## config.mk

```make
export PLATFORM = asap7
export DESIGN_NAME = gate_stim_sequencer
export DESIGN_NICKNAME = d
export VERILOG_FILES = /design/src/rtl/gate_stim_pkg.sv /design/src/rtl/gate_switch_debounce.sv /design/src/rtl/gate_stim_sequencer.sv
export SDC_FILE = /design/constraint.sdc
export NUM_CORES = 1
export LEC_CHECK = 0
export ABC_AREA = 1
export BUFFER_PORTS_ARGS = -buffer_cell BUFx2_ASAP7_75t_R
export CAP_MARGIN = 30
export CORE_UTILIZATION = 30
export CORNER = TC
export DETAILED_ROUTE_END_ITERATION = 8
export SLEW_MARGIN = 10
export SYNTH_ARGS = -nofsm -noshare
export SYNTH_HDL_FRONTEND = slang
export SYNTH_SLANG_ARGS = --single-unit
```

## constraint.sdc

```tcl
# times in ps, capacitances in fF
create_clock -name clk_in -period 685 [get_ports clk_in]
set_input_delay 137 -clock clk_in [delete_from_list [all_inputs] [get_ports clk_in]]
set_output_delay 137 -clock clk_in [all_outputs]
set_load 1 [all_outputs]
```

## src/rtl/gate_stim_pkg.sv

```systemverilog
// Purpose: state encoding and constants shared by the gate stimulus sequencer files.
// Latency: none (declarations only).
// Backpressure: none (declarations only).
package gate_stim_pkg;

  typedef enum logic [1:0] {
    IDLE    = 2'd0,
    PRESENT = 2'd1,
    DWELL   = 2'd2,
    DONE    = 2'd3
  } state_e;

  localparam logic       MODE_MANUAL = 1'b0;
  localparam logic       MODE_AUTO   = 1'b1;
  localparam logic [1:0] LAST_IDX    = 2'd3;

endpackage

```

## src/rtl/gate_switch_debounce.sv

```systemverilog
// Purpose: two-flop synchroniser plus stability counter for one raw board switch.
// Latency: a raw level stable for DEBOUNCE_CYCLES+2 cycles appears on db_out.
// Backpressure: none; runs every cycle regardless of what consumes db_out.
module gate_switch_debounce
  import gate_stim_pkg::*;
#(
  parameter int DEBOUNCE_CYCLES = 1000,
  parameter int CNT_W           = 16
) (
  input  logic clk_in,
  input  logic rst_in,
  input  logic raw_in,
  output logic db_out
);

  localparam logic [CNT_W-1:0] CNT_LAST = CNT_W'(DEBOUNCE_CYCLES - 1);

  logic             sync1_q;
  logic             sync2_q;
  logic             cand_q;
  logic             db_q;
  logic             db_d;
  logic [CNT_W-1:0] cnt_q;
  logic [CNT_W-1:0] cnt_d;

  // Stability count: restart on any change of the synced level, saturate at the last count,
  // and promote the synced level the moment the count lands on the last value.
  always_comb begin
    cnt_d = cnt_q;
    db_d  = db_q;
    if (sync2_q != cand_q) begin
      cnt_d = '0;
    end else if (cnt_q != CNT_LAST) begin
      cnt_d = cnt_q + CNT_W'(1);
    end
    if (cnt_d == CNT_LAST) begin
      db_d = sync2_q;
    end
  end

  // Synchroniser, candidate and debounced registers.
  always_ff @(posedge clk_in) begin
    if (rst_in) begin
      sync1_q <= 1'b0;
      sync2_q <= 1'b0;
      cand_q  <= 1'b0;
      cnt_q   <= '0;
      db_q    <= 1'b0;
    end else begin
      sync1_q <= raw_in;
      sync2_q <= sync1_q;
      cand_q  <= sync2_q;
      cnt_q   <= cnt_d;
      db_q    <= db_d;
    end
  end

  assign db_out = db_q;

endmodule

```

## src/rtl/gate_stim_sequencer.sv

```systemverilog
// Purpose: drives the a/b operand pair of the gate block (AUTO truth-table sweep or MANUAL switches).
// Latency: start to first valid 1 cycle; accept to next valid DWELL_CYCLES+1 cycles.
// Backpressure: a pattern is held with valid_out high until ready_in; ready_in while idle is ignored.
module gate_stim_sequencer
  import gate_stim_pkg::*;
#(
  parameter int DWELL_CYCLES    = 16,
  parameter int DEBOUNCE_CYCLES = 1000,
  parameter int CNT_W           = 16
) (
  input  logic       clk_in,
  input  logic       rst_in,
  input  logic       mode_in,
  input  logic       start_in,
  input  logic       sw_a_in,
  input  logic       sw_b_in,
  input  logic       ready_in,
  output logic       a_out,
  output logic       b_out,
  output logic       valid_out,
  output logic       busy_out,
  output logic       done_out,
  output logic [1:0] idx_out
);

  // The dwell state spans DWELL_CYCLES hold cycles plus the cycle that hands over to the
  // next pattern, so the counter runs 0..DWELL_CYCLES and stops there.
  localparam logic [CNT_W-1:0] DWELL_LAST = CNT_W'(DWELL_CYCLES);

  state_e           state_q;
  logic             auto_q;
  logic [1:0]       idx_q;
  logic             a_q;
  logic             b_q;
  logic             valid_q;
  logic             busy_q;
  logic             done_q;
  logic [CNT_W-1:0] dwell_q;
  logic             sw_a_db;
  logic             sw_b_db;

  gate_switch_debounce #(
    .DEBOUNCE_CYCLES (DEBOUNCE_CYCLES),
    .CNT_W           (CNT_W)
  ) u_db_a (
    .clk_in (clk_in),
    .rst_in (rst_in),
    .raw_in (sw_a_in),
    .db_out (sw_a_db)
  );

  gate_switch_debounce #(
    .DEBOUNCE_CYCLES (DEBOUNCE_CYCLES),
    .CNT_W           (CNT_W)
  ) u_db_b (
    .clk_in (clk_in),
    .rst_in (rst_in),
    .raw_in (sw_b_in),
    .db_out (sw_b_db)
  );

  // Sequencer FSM with all outputs registered alongside the state.
  always_ff @(posedge clk_in) begin
    if (rst_in) begin
      state_q <= IDLE;
      auto_q  <= 1'b0;
      idx_q   <= 2'd0;
      a_q     <= 1'b0;
      b_q     <= 1'b0;
      valid_q <= 1'b0;
      busy_q  <= 1'b0;
      done_q  <= 1'b0;
      dwell_q <= '0;
    end else begin
      done_q <= 1'b0;
      case (state_q)
        IDLE: begin
          if (mode_in == MODE_AUTO) begin
            if (start_in) begin
              auto_q  <= 1'b1;
              idx_q   <= 2'd0;
              a_q     <= 1'b0;
              b_q     <= 1'b0;
              valid_q <= 1'b1;
              busy_q  <= 1'b1;
              state_q <= PRESENT;
            end
          end else if ({sw_a_db, sw_b_db} != {a_q, b_q}) begin
            auto_q  <= 1'b0;
            a_q     <= sw_a_db;
            b_q     <= sw_b_db;
            valid_q <= 1'b1;
            busy_q  <= 1'b1;
            state_q <= PRESENT;
          end
        end
        PRESENT: begin
          if (ready_in) begin
            valid_q <= 1'b0;
            if (auto_q) begin
              dwell_q <= '0;
              state_q <= DWELL;
            end else begin
              busy_q  <= 1'b0;
              state_q <= IDLE;
            end
          end
        end
        DWELL: begin
          if (dwell_q == DWELL_LAST) begin
            if (idx_q == LAST_IDX) begin
              done_q  <= 1'b1;
              state_q <= DONE;
            end else begin
              idx_q        <= idx_q + 2'd1;
              {a_q, b_q}   <= idx_q + 2'd1;
              valid_q      <= 1'b1;
              state_q      <= PRESENT;
            end
          end else begin
            dwell_q <= dwell_q + CNT_W'(1);
          end
        end
        DONE: begin
          busy_q  <= 1'b0;
          state_q <= IDLE;
        end
        default: begin
          state_q <= IDLE;
        end
      endcase
    end
  end

  assign a_out     = a_q;
  assign b_out     = b_q;
  assign valid_out = valid_q;
  assign busy_out  = busy_q;
  assign done_out  = done_q;
  assign idx_out   = idx_q;

endmodule
```

==> results of run 1 <==
## area by class of cell
class	count	share of cell area
clock buffers	14	0.0232
clock inverters	1	0.00109
inverters	98	0.0654
multi-input cells	359	0.560
flip-flops and latches	66	0.289
well taps	104	0.0455
repair buffers	14	0.0155
## power groups by stage
stage                     sequential [uW]  clock, uW  combinational (uW)
after floorplan                       138          0                73.2
after global routing                  135       84.3                85.6
after global placement                139          0                81.2
after CTS                             135       80.5                81.6
after detailed placement              139          0                81.3
final                                 134       78.9                81.2
## cell families after synthesis
logic type	after synthesis
AND/OR/NAND/NOR	251
XOR/XNOR	9
flip-flops	66
buffers and inverters	108
AO/OA/AOI/OAI	99
## worst paths after layout
| kind | endpoint | slack (ps) |
|---|---|---|
| worst max-delay path | u_db_a.db_out | 352 |
| worst min-delay path | u_db_a.sync2_q | 50 |
| worst max register to register | u_db_a.db_out | 352 |
| worst min register to register | u_db_a.sync2_q | 50 |
## registers in the layout, summed over array words and instances, names as in the netlist, 2 cells and up
name          cells
idx_out           2
state_q           2
u_db_b.cnt_q     16
u_db_a.cnt_q     16
dwell_q          16
## cell usage after synthesis (all sizes together)
master,instances,share of area
NAND2,61,0.092
BUF,10,0.015
AND2,43,0.063
AND3,21,0.030
OA21,13,0.021
AND4,4,0.0068
NAND3,22,0.057
AOI21,36,0.068
OR2,1,0.0014
AO221,1,0.0024
AOI221,1,0.0033
NOR2,84,0.12
OR3,5,0.0071
XOR2,5,0.013
DFFHQN,66,0.31
NOR3,5,0.015
OA211,1,0.0019
OAI21,19,0.036
INV,98,0.070
OR4,5,0.0083
XNOR2,4,0.010
AOI211,3,0.0085
AO21,25,0.035
## metal layers
metal  wire, um  vias to the layer above  GRT usage
M1            -                     1700          -
M2          450                     2125      0.115
M3          488                      100     0.0962
M4           58                       16     0.0134
M5           17                        0     0.0115
M6            0                        0          0
M7            0                        -          0
## worst max-delay path: stages (launching register included)
cell and delay [ps]:
DFFHQNx1_ASAP7_75t_R 63, XOR2x2_ASAP7_75t_R 62, INVx1_ASAP7_75t_R 52, OA21x2_ASAP7_75t_R 35, NAND2x1_ASAP7_75t_R 18, NOR2x1_ASAP7_75t_R 14
NAND2x1_ASAP7_75t_R 20, INVx1_ASAP7_75t_R 13, NAND2x1_ASAP7_75t_R 14, OAI21x1_ASAP7_75t_R 12, AOI21x1_ASAP7_75t_R 12
## through the flow
| stage | hold slack [ps] | worst slack, ps | total power (uW) |
|---|---|---|---|
| after floorplan | 48.9 | 391 | 211 |
| after global placement | 52.9 | 323 | 221 |
| after detailed placement | 52.1 | 320 | 221 |
| after CTS | 51.3 | 351 | 297 |
| after global routing | 54.1 | 337 | 305 |
| final | 50.4 | 352 | 295 |
==> Implementation_results.wiki, run 1 <==
{| class="wikitable"
! Metric !! Value
|-
| Synthesis-to-layout area growth || 7.73%
|-
| Post-place instance area || 65.0 sq um
|-
| First-iteration detailed-routing DRC count || 34
|-
| Crit path kind || reg -> reg
|-
| Net Sw Frac || 0.320
|-
| CTS H-Tree Depth || 3
|-
| Sequential Power Share || 0.457
|-
| Die area || 268 sq um
|-
| Starting utilization of the core area || 0.308
|-
| Leakage dissipation || ~0.057 uW
|-
| Top-Level Pins || 14
|-
| Clock Skews || around 4.0 ps
|-
| Peak VDD IR || 1130 uV
|-
| Insertion delay to the later sink of the worst-skew pair || about 60 ps
|-
| Antenna diodes || 0
|-
| Transition time at the pin with the least slew margin || 130 ps
|-
| Crit. End Element || register
|-
| Clock network fraction of total power || 0.268
|-
| Worst reg2reg path depth || 10
|-
| Crit start category || register
|-
| Internal power || 200 uW
|-
| Number of cells produced by synthesis || 533
|-
| Utilization of the core after routing || 0.332
|-
| Combinational group share of total power || 0.276
|-
| Number of buffers created by CTS || 9
|-
| Footprint of the multi-input gates || about 37 sq um
|-
| Beginning of the worst register-to-register path || u_db_a.sync2_q
|-
| Main combinational cell family by area after synthesis || simple AND/OR/NAND/NOR gates
|-
| Sw power || 94.3 uW
|-
| Number of fillers in the final layout || 968
|-
| Final weighted congestion of routability-driven global placement || 0.533
|-
| Max-cap violations || 0
|-
| Critical Path Fanout Max || 11
|-
| Hold_buf cts || 0
|-
| Number of detailed-route iterations in the first pass || 4
|-
| Height of the die || 16.4 um
|-
| Total Wirelength || 1020 um
|-
| Clock Tree Buf Depth || 2
|-
| Detailed-placement wirelength estimate || 802 um
|-
| Die X || 16.4 um
|-
| First-pass GRT wire length || between 1500 and 2000 um
|-
| Worst setup startpoint || u_db_a.sync2_q
|-
| Most frequent cells in the layout || INVx1_ASAP7_75t_R, NOR2x1_ASAP7_75t_R, DFFHQNx1_ASAP7_75t_R, NAND2x1_ASAP7_75t_R, AND2x2_ASAP7_75t_R
|-
| FF/Latch Area || 19.2 sq um
|-
| Mean instance size in the synthesized netlist || 0.116 sq um
|-
| Post-Synthesis Cell Area || 61.8 sq um
|-
| Library cell used as clock root buffer || BUFx4_ASAP7_75t_R
|-
| Maximum number of pins on one net before global-route repair || 29
|-
| Total global-route track usage || 0.0487
|-
| XOR/XNOR Fraction of Synth Area || 0.0233
|-
| Area fraction in compound gates after synthesis || 0.177
|-
| Simple-gate area share of the yosys netlist || 0.404
|-
| Std cell rows || 52
|-
| Share of synthesized cell area in full adder, half adder and majority cells || 0
|-
| GRT Residual Overflow || 0
|-
| Worst-path clk slew || 20 ps
|-
| Layout Nets || around 560
|-
| Final Hold Violating Endpoints || 0
|-
| Final Cell Area || 66.6 sq um
|-
| Required time reported for the critical path endpoint || between 700 and 800 ps
|-
| Setup tns final || 0 ps
|-
| RSZ-0062 raised after global routing || false
|-
| Period Utilization, post-route || 0.486
|-
| Quantity of gates resized following cts || 0
|-
| Sequential share of the synthesized area || 0.311
|-
| Via count of the first global-routing pass || around 3800
|-
| Remaining design rule violation count || 0
|-
| Most common cell after layout, fill and taps aside || INVx1_ASAP7_75t_R
|-
| Pwr dens || 4420 nW/um^2
|-
| Placed Cells || approximately 640
|-
| Fmax || 3000 MHz
|-
| Worst Path Arrival || around 380 ps
|-
| Number of distinct library cells after synthesis || 32
|-
| Clock tree from TritonCTS || done
|-
| Floorplan Core Area || 201 sq um
|-
| Post-DR wirelength/cell || 1.55 um
|-
| Total number of yosys warnings || 1
|-
| Routed Antenna Nets || 0
|-
| Total number of vias || 3941
|-
| Layout cell share with drive strength beyond 1 || 0.208
|-
| Min-delay worst type || reg -> reg
|-
| Outcome || completed
|-
| Start point of the worst hold path || u_db_a.sync1_q
|-
| Post-layout min period || ~330 ps
|-
| Worst hold stages || 1
|-
| Number of pins with negative max-slew slack in the final report || 0
|-
| TritonCTS Sinks || 66
|-
| Final setup fails || 0
|-
| Flops & latches, synth || 66
|-
| Post-CTS repair timing setup buffer count || 0
|-
| Synthesized netlist net count || 540
|-
| Non-Filler Instances || 656
|-
| Max_slew headroom || 0.593
|-
| Port Buf Inserts || 13
|-
| Vias per std cell || about 6
|}
Note: power is estimated with default switching activity, not from simulation.
==> run 2: changes to the inputs <==
Settings changed: ABC_AREA 1 to 0.
Clock period 685 ps to 311 ps, I/O delays scaled along.
==> Implementation_results.wiki, run 2 <==
{| class="wikitable"
! Metric !! Value
|-
| Min-delay worst type || in -> reg
|-
| Most common cell after layout, fill and taps aside || DFFHQNx1_ASAP7_75t_R
|-
| Largest registers ranked by flip-flop count || dwell_q (16), u_db_a.cnt_q (16), u_db_b.cnt_q (16)
|-
| Pwr dens || 8980 nW/um^2 (+100%)
|-
| CTS H-Tree Depth || 3 (unchanged)
|-
| Synthesis-to-layout area growth || 18.2%
|-
| Floorplan Core Area || 162 sq um (-19%)
|-
| Library cell used as clock root buffer || BUFx4_ASAP7_75t_R
|-
| Worst-path clk slew || 21 ps (about the same)
|-
| Total number of vias || 3510 (-11%)
|-
| Period Utilization, post-route || 0.999 (+0.513)
|-
| Total Wirelength || 867 um (-15%)
|-
| Clock tree from TritonCTS || done
|-
| Starting utilization of the core area || 0.304 (-0.00368)
|-
| Biggest area contributors in the synthesized netlist || DFFHQNx1_ASAP7_75t_R, AND3x1_ASAP7_75t_R, NAND2x1_ASAP7_75t_R, NOR2x1_ASAP7_75t_R, OR3x1_ASAP7_75t_R
|-
| Top cell types by occurrence after synthesis || DFFHQNx1_ASAP7_75t_R, AND3x1_ASAP7_75t_R, NAND2x1_ASAP7_75t_R
|-
| Post-layout min period || 311 ps (-22.4 ps)
|-
| Utilization of the core after routing || 0.360 (+0.0279)
|-
| Outcome || completed
|-
| RSZ-0062 raised after global routing || true
|-
| Async S/R FF share, synth || 0 (unchanged)
|-
| Post-synth top flop || DFFHQNx1_ASAP7_75t_R
|-
| Layout cell share with drive strength beyond 1 || 0.374 (+0.166)
|-
| Required time reported for the critical path endpoint || 360 ps (-372 ps)
|-
| Start point of the worst hold path || sw_a_in
|-
| Clock Skews || 4.13 ps (+0.0981 ps)
|-
| Total number of yosys warnings || 1 (unchanged)
|-
| Number of fillers in the final layout || 749 (-23%)
|-
| Number of detailed-route iterations in the first pass || 3 (-1)
|-
| Worst r2r dst || u_db_a.db_out
|-
| Sequential share of the synthesized area || 0.390 (+0.0784)
|-
| Layout Nets || 439 (-21%)
|-
| Largest area contributor in the synthesized netlist || DFFHQNx1_ASAP7_75t_R
|-
| Crit start category || register
|-
| Port Buf Inserts || 13 (unchanged)
|-
| Flops & latches, synth || 66 (unchanged)
|-
| Area share of the largest cell type after synthesis || 0.390 (+0.0784)
|-
| Fmax || 3220 MHz (+7.2%)
|-
| Max_slew headroom || 0.640 (+0.0472)
|-
| Most repeated cell in the gate-level netlist after synthesis || DFFHQNx1_ASAP7_75t_R
|-
| Synthesized netlist net count || 378 (-30%)
|-
| Number of cells produced by synthesis || 371 (-30%)
|-
| Number of pins with negative max-slew slack in the final report || 0 (unchanged)
|-
| Max-cap violations || 0 (unchanged)
|-
| Worst hold stages || 2 (+1)
|-
| Transition time at the pin with the least slew margin || 115 ps (-15.1 ps)
|-
| Final setup fails || 0 (unchanged)
|-
| Routed Antenna Nets || 0 (unchanged)
|-
| First-pass GRT wire length || 1450 um (-16%)
|-
| Worst reg2reg path depth || 6 (-4)
|-
| TritonCTS Sinks || 66 (unchanged)
|-
| Beginning of the worst register-to-register path || u_db_a.cnt_q[4]
|-
| Quantity of gates resized following cts || 0 (unchanged)
|-
| Overall power || 524 uW (+78%)
|-
| Leakage dissipation || 0.0583 uW (+2.7%)
|-
| Final weighted congestion of routability-driven global placement || 0.532 (about the same)
|-
| Register-to-register setup slack || 0.3 ps (-352 ps)
|-
| Post-DR wirelength/cell || 1.64 um (+5.7%)
|-
| Critical Path Fanout Max || 6 (-5)
|-
| Mean instance size in the synthesized netlist || 0.133 sq um (+15%)
|-
| Height of the die || 14.8 um (-9.3%)
|-
| Hold-critical path endpoint || u_db_a.sync1_q
|-
| Clock Tree Buf Depth || 2 (unchanged)
|-
| Most frequent cells in the layout || DFFHQNx1_ASAP7_75t_R, BUFx3_ASAP7_75t_R, AND3x1_ASAP7_75t_R, NAND2x1_ASAP7_75t_R, INVx1_ASAP7_75t_R
|-
| Std cell rows || 47 (-9.6%)
|-
| Number of distinct library cells after synthesis || 32 (unchanged)
|-
| Crit path kind || reg -> reg
|-
| First-iteration detailed-routing DRC count || 67 (+97%)
|-
| Remaining design rule violation count || 0 (unchanged)
|-
| GRT Residual Overflow || 0 (unchanged)
|-
| Final Hold Violating Endpoints || 0 (unchanged)
|-
| Detailed-placement wirelength estimate || 643 um (-20%)
|-
| Worst Path Arrival || 360 ps (-21 ps)
|-
| Crit. End Element || register
|-
| Number of buffers created by CTS || 9 (unchanged)
|-
| Maximum number of pins on one net before global-route repair || 16 (-45%)
|-
| Vias per std cell || 6.62 (+10%)
|-
| Via count of the first global-routing pass || 3266 (-14%)
|-
| Top-Level Pins || 14 (unchanged)
|-
| Die area || 220 sq um (-18%)
|-
| Total global-route track usage || 0.0490 (+0.000353)
|-
| Antenna diodes || 0 (unchanged)
|-
| Peak VDD IR || 1960 uV (+73%)
|-
| Insertion delay to the later sink of the worst-skew pair || 62 ps (about the same)
|-
| Post-Synthesis Cell Area || 49.4 sq um (-20%)
|-
| Die X || 14.8 um (-9.3%)
|}
[run 2: changes by cell type after synthesis, sizes merged, moves of 14 or more]
cell   before  now
AO21       25    9
NAND3      22    1
AND2       43   13
AOI21      36    4
AND3       21   38
NAND2      61   29
OA211       1   15
OR3         5   22
NOR2       84   22
INV        98   25
[run 2: worst max-delay path, cell delays in order, from the launching register on]
cell and delay [ps]:
DFFHQNx1_ASAP7_75t_R 55, OR5x1_ASAP7_75t_R 69, OR4x1_ASAP7_75t_R 47, XOR2x2_ASAP7_75t_R 40
AND4x1_ASAP7_75t_R 29, AND5x1_ASAP7_75t_R 40, AO21x2_ASAP7_75t_R 18
[run 2: cell type report]
class / instances / area, sq um / share of cell area
clock buffer: 15 / 1.88 / 0.0322
tap: 94 / 2.74 / 0.0469
timing repair buffer: 65 / 5.55 / 0.0951
inverter: 25 / 1.11 / 0.0190
multi-input combinational: 265 / 27.9 / 0.477
sequential: 66 / 19.2 / 0.330
[run 2: worst max-delay path by stage]
| stage | cells past startpoint | from | end | slack, ps |
|---|---|---|---|---|
| 2_1_floorplan | 7 | u_db_a.cnt_q[5] | u_db_a.db_out | -21 |
| 3_3_place_gp | 6 | u_db_a.cnt_q[4] | u_db_a.db_out | -1 |
| 3_5_place_dp | 6 | u_db_a.cnt_q[4] | u_db_a.db_out | -4 |
| 4_1_cts | 7 | u_db_a.cnt_q[0] | u_db_a.db_out | 0.1 |
| 5_1_grt | 6 | u_db_a.cnt_q[4] | u_db_a.db_out | -7 |
| 6_report | 6 | u_db_a.cnt_q[4] | u_db_a.db_out | 0.3 |
[run 2: logic make-up (layout without fill, tap and decap cells)]
family,Yosys count,count (layout),synth area share
flip-flops,66,66,0.390
buffers and inverters,40,105,0.0463
AND/OR/NAND/NOR,183,183,0.353
XOR/XNOR,18,18,0.0584
adder cells (fa/ha/maj),1,1,0.00266
AO/OA/AOI/OAI,63,63,0.150
[run 2: timing repair]
action	CTS	global route
setup buffers	1	1
endpoints found under the setup margin	1	1
hold buffers	0	0
pin swaps	6	2
[run 2: metrics by stage]
stage          setup TNS, ps  cells  hold slack (ps)  worst slack [ps]  instance area [sq um]
6_report                   0    530             19.0             0.331                   58.4
3_5_place_dp           -3.62    513             50.4             -3.62                   56.3
5_1_grt                -6.89    530             14.4             -6.89                   58.4
4_1_cts                    0    529             17.2             0.115                   58.2
3_3_place_gp           -1.24    513             49.1             -1.24                   56.3
2_1_floorplan          -22.3    371             48.9             -21.0                   49.5
[run 2: power by group]
| group | switching [uW] | internal (uW) | leakage (uW) |
|---|---|---|---|
| registers | 4.31 | 260 | 0.0145 |
| logic | 32.2 | 29.7 | 0.0413 |
| clock network | 86.1 | 112 | 0.00244 |
[run 2: metal layers]
metal / track usage / vias up / routed length, um
M7: 0 / - / 0
M6: 0 / 0 / 0
M5: 0.0149 / 0 / 13
M4: 0.0164 / 15 / 49
M3: 0.0949 / 124 / 422
M2: 0.112 / 1934 / 381
M1: - / 1437 / -
==> run 3: changes to the inputs <==
Settings changed: RECOVER_POWER from default to 100.
==> Implementation_results.wiki, run 3 (synthesis results as in run 2) <==
{| class="wikitable"
! Metric !! Value
|-
| Sequential Power Share || 0.505 (about the same)
|-
| Insertion delay to the later sink of the worst-skew pair || 62 ps (about the same)
|-
| Crit start category || register
|-
| Clock Skews || 4.13 ps (-0.000110 ps)
|-
| Leakage dissipation || 0.0575 uW (-1.3%)
|-
| Routed Antenna Nets || 0 (unchanged)
|-
| TritonCTS Sinks || 66 (unchanged)
|-
| Worst setup startpoint || u_db_a.cnt_q[4]
|-
| Register-to-register setup slack || 0.3 ps (about the same)
|-
| Worst Path Arrival || 360 ps (about the same)
|-
| Port Buf Inserts || 13 (unchanged)
|-
| Fmax || 3220 MHz (about the same)
|-
| Post-DR wirelength/cell || 1.64 um (unchanged)
|-
| Total global-route track usage || 0.0490 (unchanged)
|-
| Period Utilization, post-route || 0.999 (about the same)
|-
| Post-layout min period || 311 ps (+0.0494 ps)
|-
| Antenna diodes || 0 (unchanged)
|-
| Sw power || 123 uW (about the same)
|-
| Die X || 14.8 um (unchanged)
|-
| Final setup fails || 0 (unchanged)
|-
| Crit path kind || reg -> reg
|-
| Max-cap violations || 0 (unchanged)
|-
| Number of buffers created by CTS || 9 (unchanged)
|-
| Worst reg2reg path depth || 6 (unchanged)
|-
| Detailed-placement wirelength estimate || 643 um (unchanged)
|-
| DP Worst Slack || -3.62 ps (unchanged)
|-
| Number of pins with negative max-slew slack in the final report || 0 (unchanged)
|-
| Worst setup endpoint || u_db_a.db_out
|-
| Library cell used as clock root buffer || BUFx4_ASAP7_75t_R
|-
| Most common cell after layout, fill and taps aside || DFFHQNx1_ASAP7_75t_R
|-
| Vias per std cell || 6.64 (+0.20%)
|-
| Outcome || completed
|-
| Utilization of the core after routing || 0.359 (-0.000988)
|-
| Synthesis-to-layout area growth || 17.9%
|-
| Pwr dens || 9000 nW/um^2 (+0.23%)
|-
| Final weighted congestion of routability-driven global placement || 0.532 (unchanged)
|-
| Top-Level Pins || 14 (unchanged)
|-
| Layout Nets || 439 (unchanged)
|-
| Hold_buf cts || 0 (unchanged)
|-
| Internal power || 401 uW (about the same)
|-
| Clock network fraction of total power || 0.378 (about the same)
|-
| First-iteration detailed-routing DRC count || 67 (unchanged)
|-
| Most frequent cells in the layout || DFFHQNx1_ASAP7_75t_R, BUFx3_ASAP7_75t_R, AND3x1_ASAP7_75t_R, NAND2x1_ASAP7_75t_R, BUFx2_ASAP7_75t_R
|-
| Required time reported for the critical path endpoint || 360 ps (about the same)
|-
| Worst r2r dst || u_db_a.db_out
|-
| Starting utilization of the core area || 0.304 (unchanged)
|-
| Beginning of the worst register-to-register path || u_db_a.cnt_q[4]
|-
| Crit. End Element || register
|-
| Final Hold Violating Endpoints || 0 (unchanged)
|-
| Layout cell share with drive strength beyond 1 || 0.374 (unchanged)
|-
| GRT Residual Overflow || 0 (unchanged)
|-
| Transition time at the pin with the least slew margin || 115 ps (-0.588 ps)
|-
| Remaining design rule violation count || 0 (unchanged)
|-
| Largest registers ranked by flip-flop count || dwell_q (16), u_db_a.cnt_q (16), u_db_b.cnt_q (16)
|-
| Std cell rows || 47 (unchanged)
|-
| Least setup slack across all paths after layout || 0.281 ps (-0.0494 ps)
|-
| Floorplan Core Area || 162 sq um (unchanged)
|-
| Die area || 220 sq um (unchanged)
|-
| Number of detailed-route iterations in the first pass || 3 (unchanged)
|-
| Net Sw Frac || 0.234 (about the same)
|-
| CTS H-Tree Depth || 3 (unchanged)
|-
| RSZ-0062 raised after global routing || true
|-
| Critical Path Fanout Max || 6 (unchanged)
|-
| First-pass GRT wire length || 1450 um (unchanged)
|-
| Quantity of gates resized following cts || 0 (unchanged)
|-
| Total Wirelength || 867 um (unchanged)
|-
| Height of the die || 14.8 um (unchanged)
|-
| Clock Tree Buf Depth || 2 (unchanged)
|-
| Maximum number of pins on one net before global-route repair || 16 (unchanged)
|-
| Worst-path clk slew || 21 ps (about the same)
|-
| Max_slew headroom || 0.642 (+0.00184)
|-
| Combinational group share of total power || 0.118 (about the same)
|-
| Total number of vias || 3517 (+0.20%)
|-
| Min-delay worst type || in -> reg
|-
| Peak VDD IR || 1960 uV (about the same)
|-
| Clock tree from TritonCTS || done
|-
| Via count of the first global-routing pass || 3266 (unchanged)
|}
-- run 3: changes by cell type in the layout (fill, tap and decap cells not counted) --
cell | previous run | this run
BUFx2_ASAP7_75t_R | 15 | 26
BUFx3_ASAP7_75t_R | 51 | 40
-- run 3: power groups by stage --
stage | combinational [uW] | sequential (uW) | clock, uW
2_1_floorplan | 47.1 | 276 | 0
3_3_place_gp | 61.9 | 275 | 0
3_5_place_dp | 61.8 | 275 | 0
4_1_cts | 62.2 | 264 | 201
5_1_grt | 64.6 | 264 | 208
6_report | 61.7 | 264 | 198
-- run 3: how the worst min path moves through the flow --
stage / start / endpoint / slack [ps] / cells after the start
6_report: sw_a_in / u_db_a.sync1_q / 19 / 2
5_1_grt: sw_a_in / u_db_a.sync1_q / 14 / 2
4_1_cts: sw_a_in / u_db_a.sync1_q / 17 / 2
3_5_place_dp: u_db_b.sync1_q / u_db_b.sync2_q / 50 / 1
3_3_place_gp: u_db_a.sync1_q / u_db_a.sync2_q / 49 / 1
2_1_floorplan: u_db_a.sync1_q / u_db_a.sync2_q / 49 / 1
-- run 3: per-stage QoR --
stage               area [sq um]  instances  total power, uW  setup TNS [ps]  hold slack, ps
detailed placement          56.3        513              337           -3.62            50.4
finish                      58.2        530              524               0            18.9
CTS                         58.2        529              527               0            17.2
global route                58.2        530              537           -6.89            14.4
floorplan                   49.5        371              323           -22.3            48.9
global placement            56.3        513              337           -1.24            49.1
-- run 3: timing repair --
item | 4_1_cts | 5_1_grt
endpoints found under the setup margin | 1 | 1
setup buffers | 1 | 1
pin swaps | 6 | 2
-- run 3: worst max-delay path, stage by stage (launching register included) --
cell and delay [ps]:
DFFHQNx1_ASAP7_75t_R 55, OR5x1_ASAP7_75t_R 69, OR4x1_ASAP7_75t_R 47, XOR2x2_ASAP7_75t_R 40
AND4x1_ASAP7_75t_R 29, AND5x1_ASAP7_75t_R 40, AO21x2_ASAP7_75t_R 18
-- run 3: cell type report --
cell class	instances	area (sq um)
repair buffers	65	5.39
inverters	25	1.11
fillers	747	104
flip-flops and latches	66	19.2
well taps	94	2.74
clock buffers	15	1.88
multi-input cells	265	27.9
-- run 3: per-layer routing --
| layer | GRT usage | up-vias | routed length, um |
|---|---|---|---|
| M1 | - | 1437 | - |
| M2 | 0.112 | 1939 | 382 |
| M3 | 0.0949 | 126 | 421 |
| M4 | 0.0164 | 15 | 49 |
| M5 | 0.0149 | 0 | 13 |
| M6 | 0 | 0 | 0 |
| M7 | 0 | - | 0 |
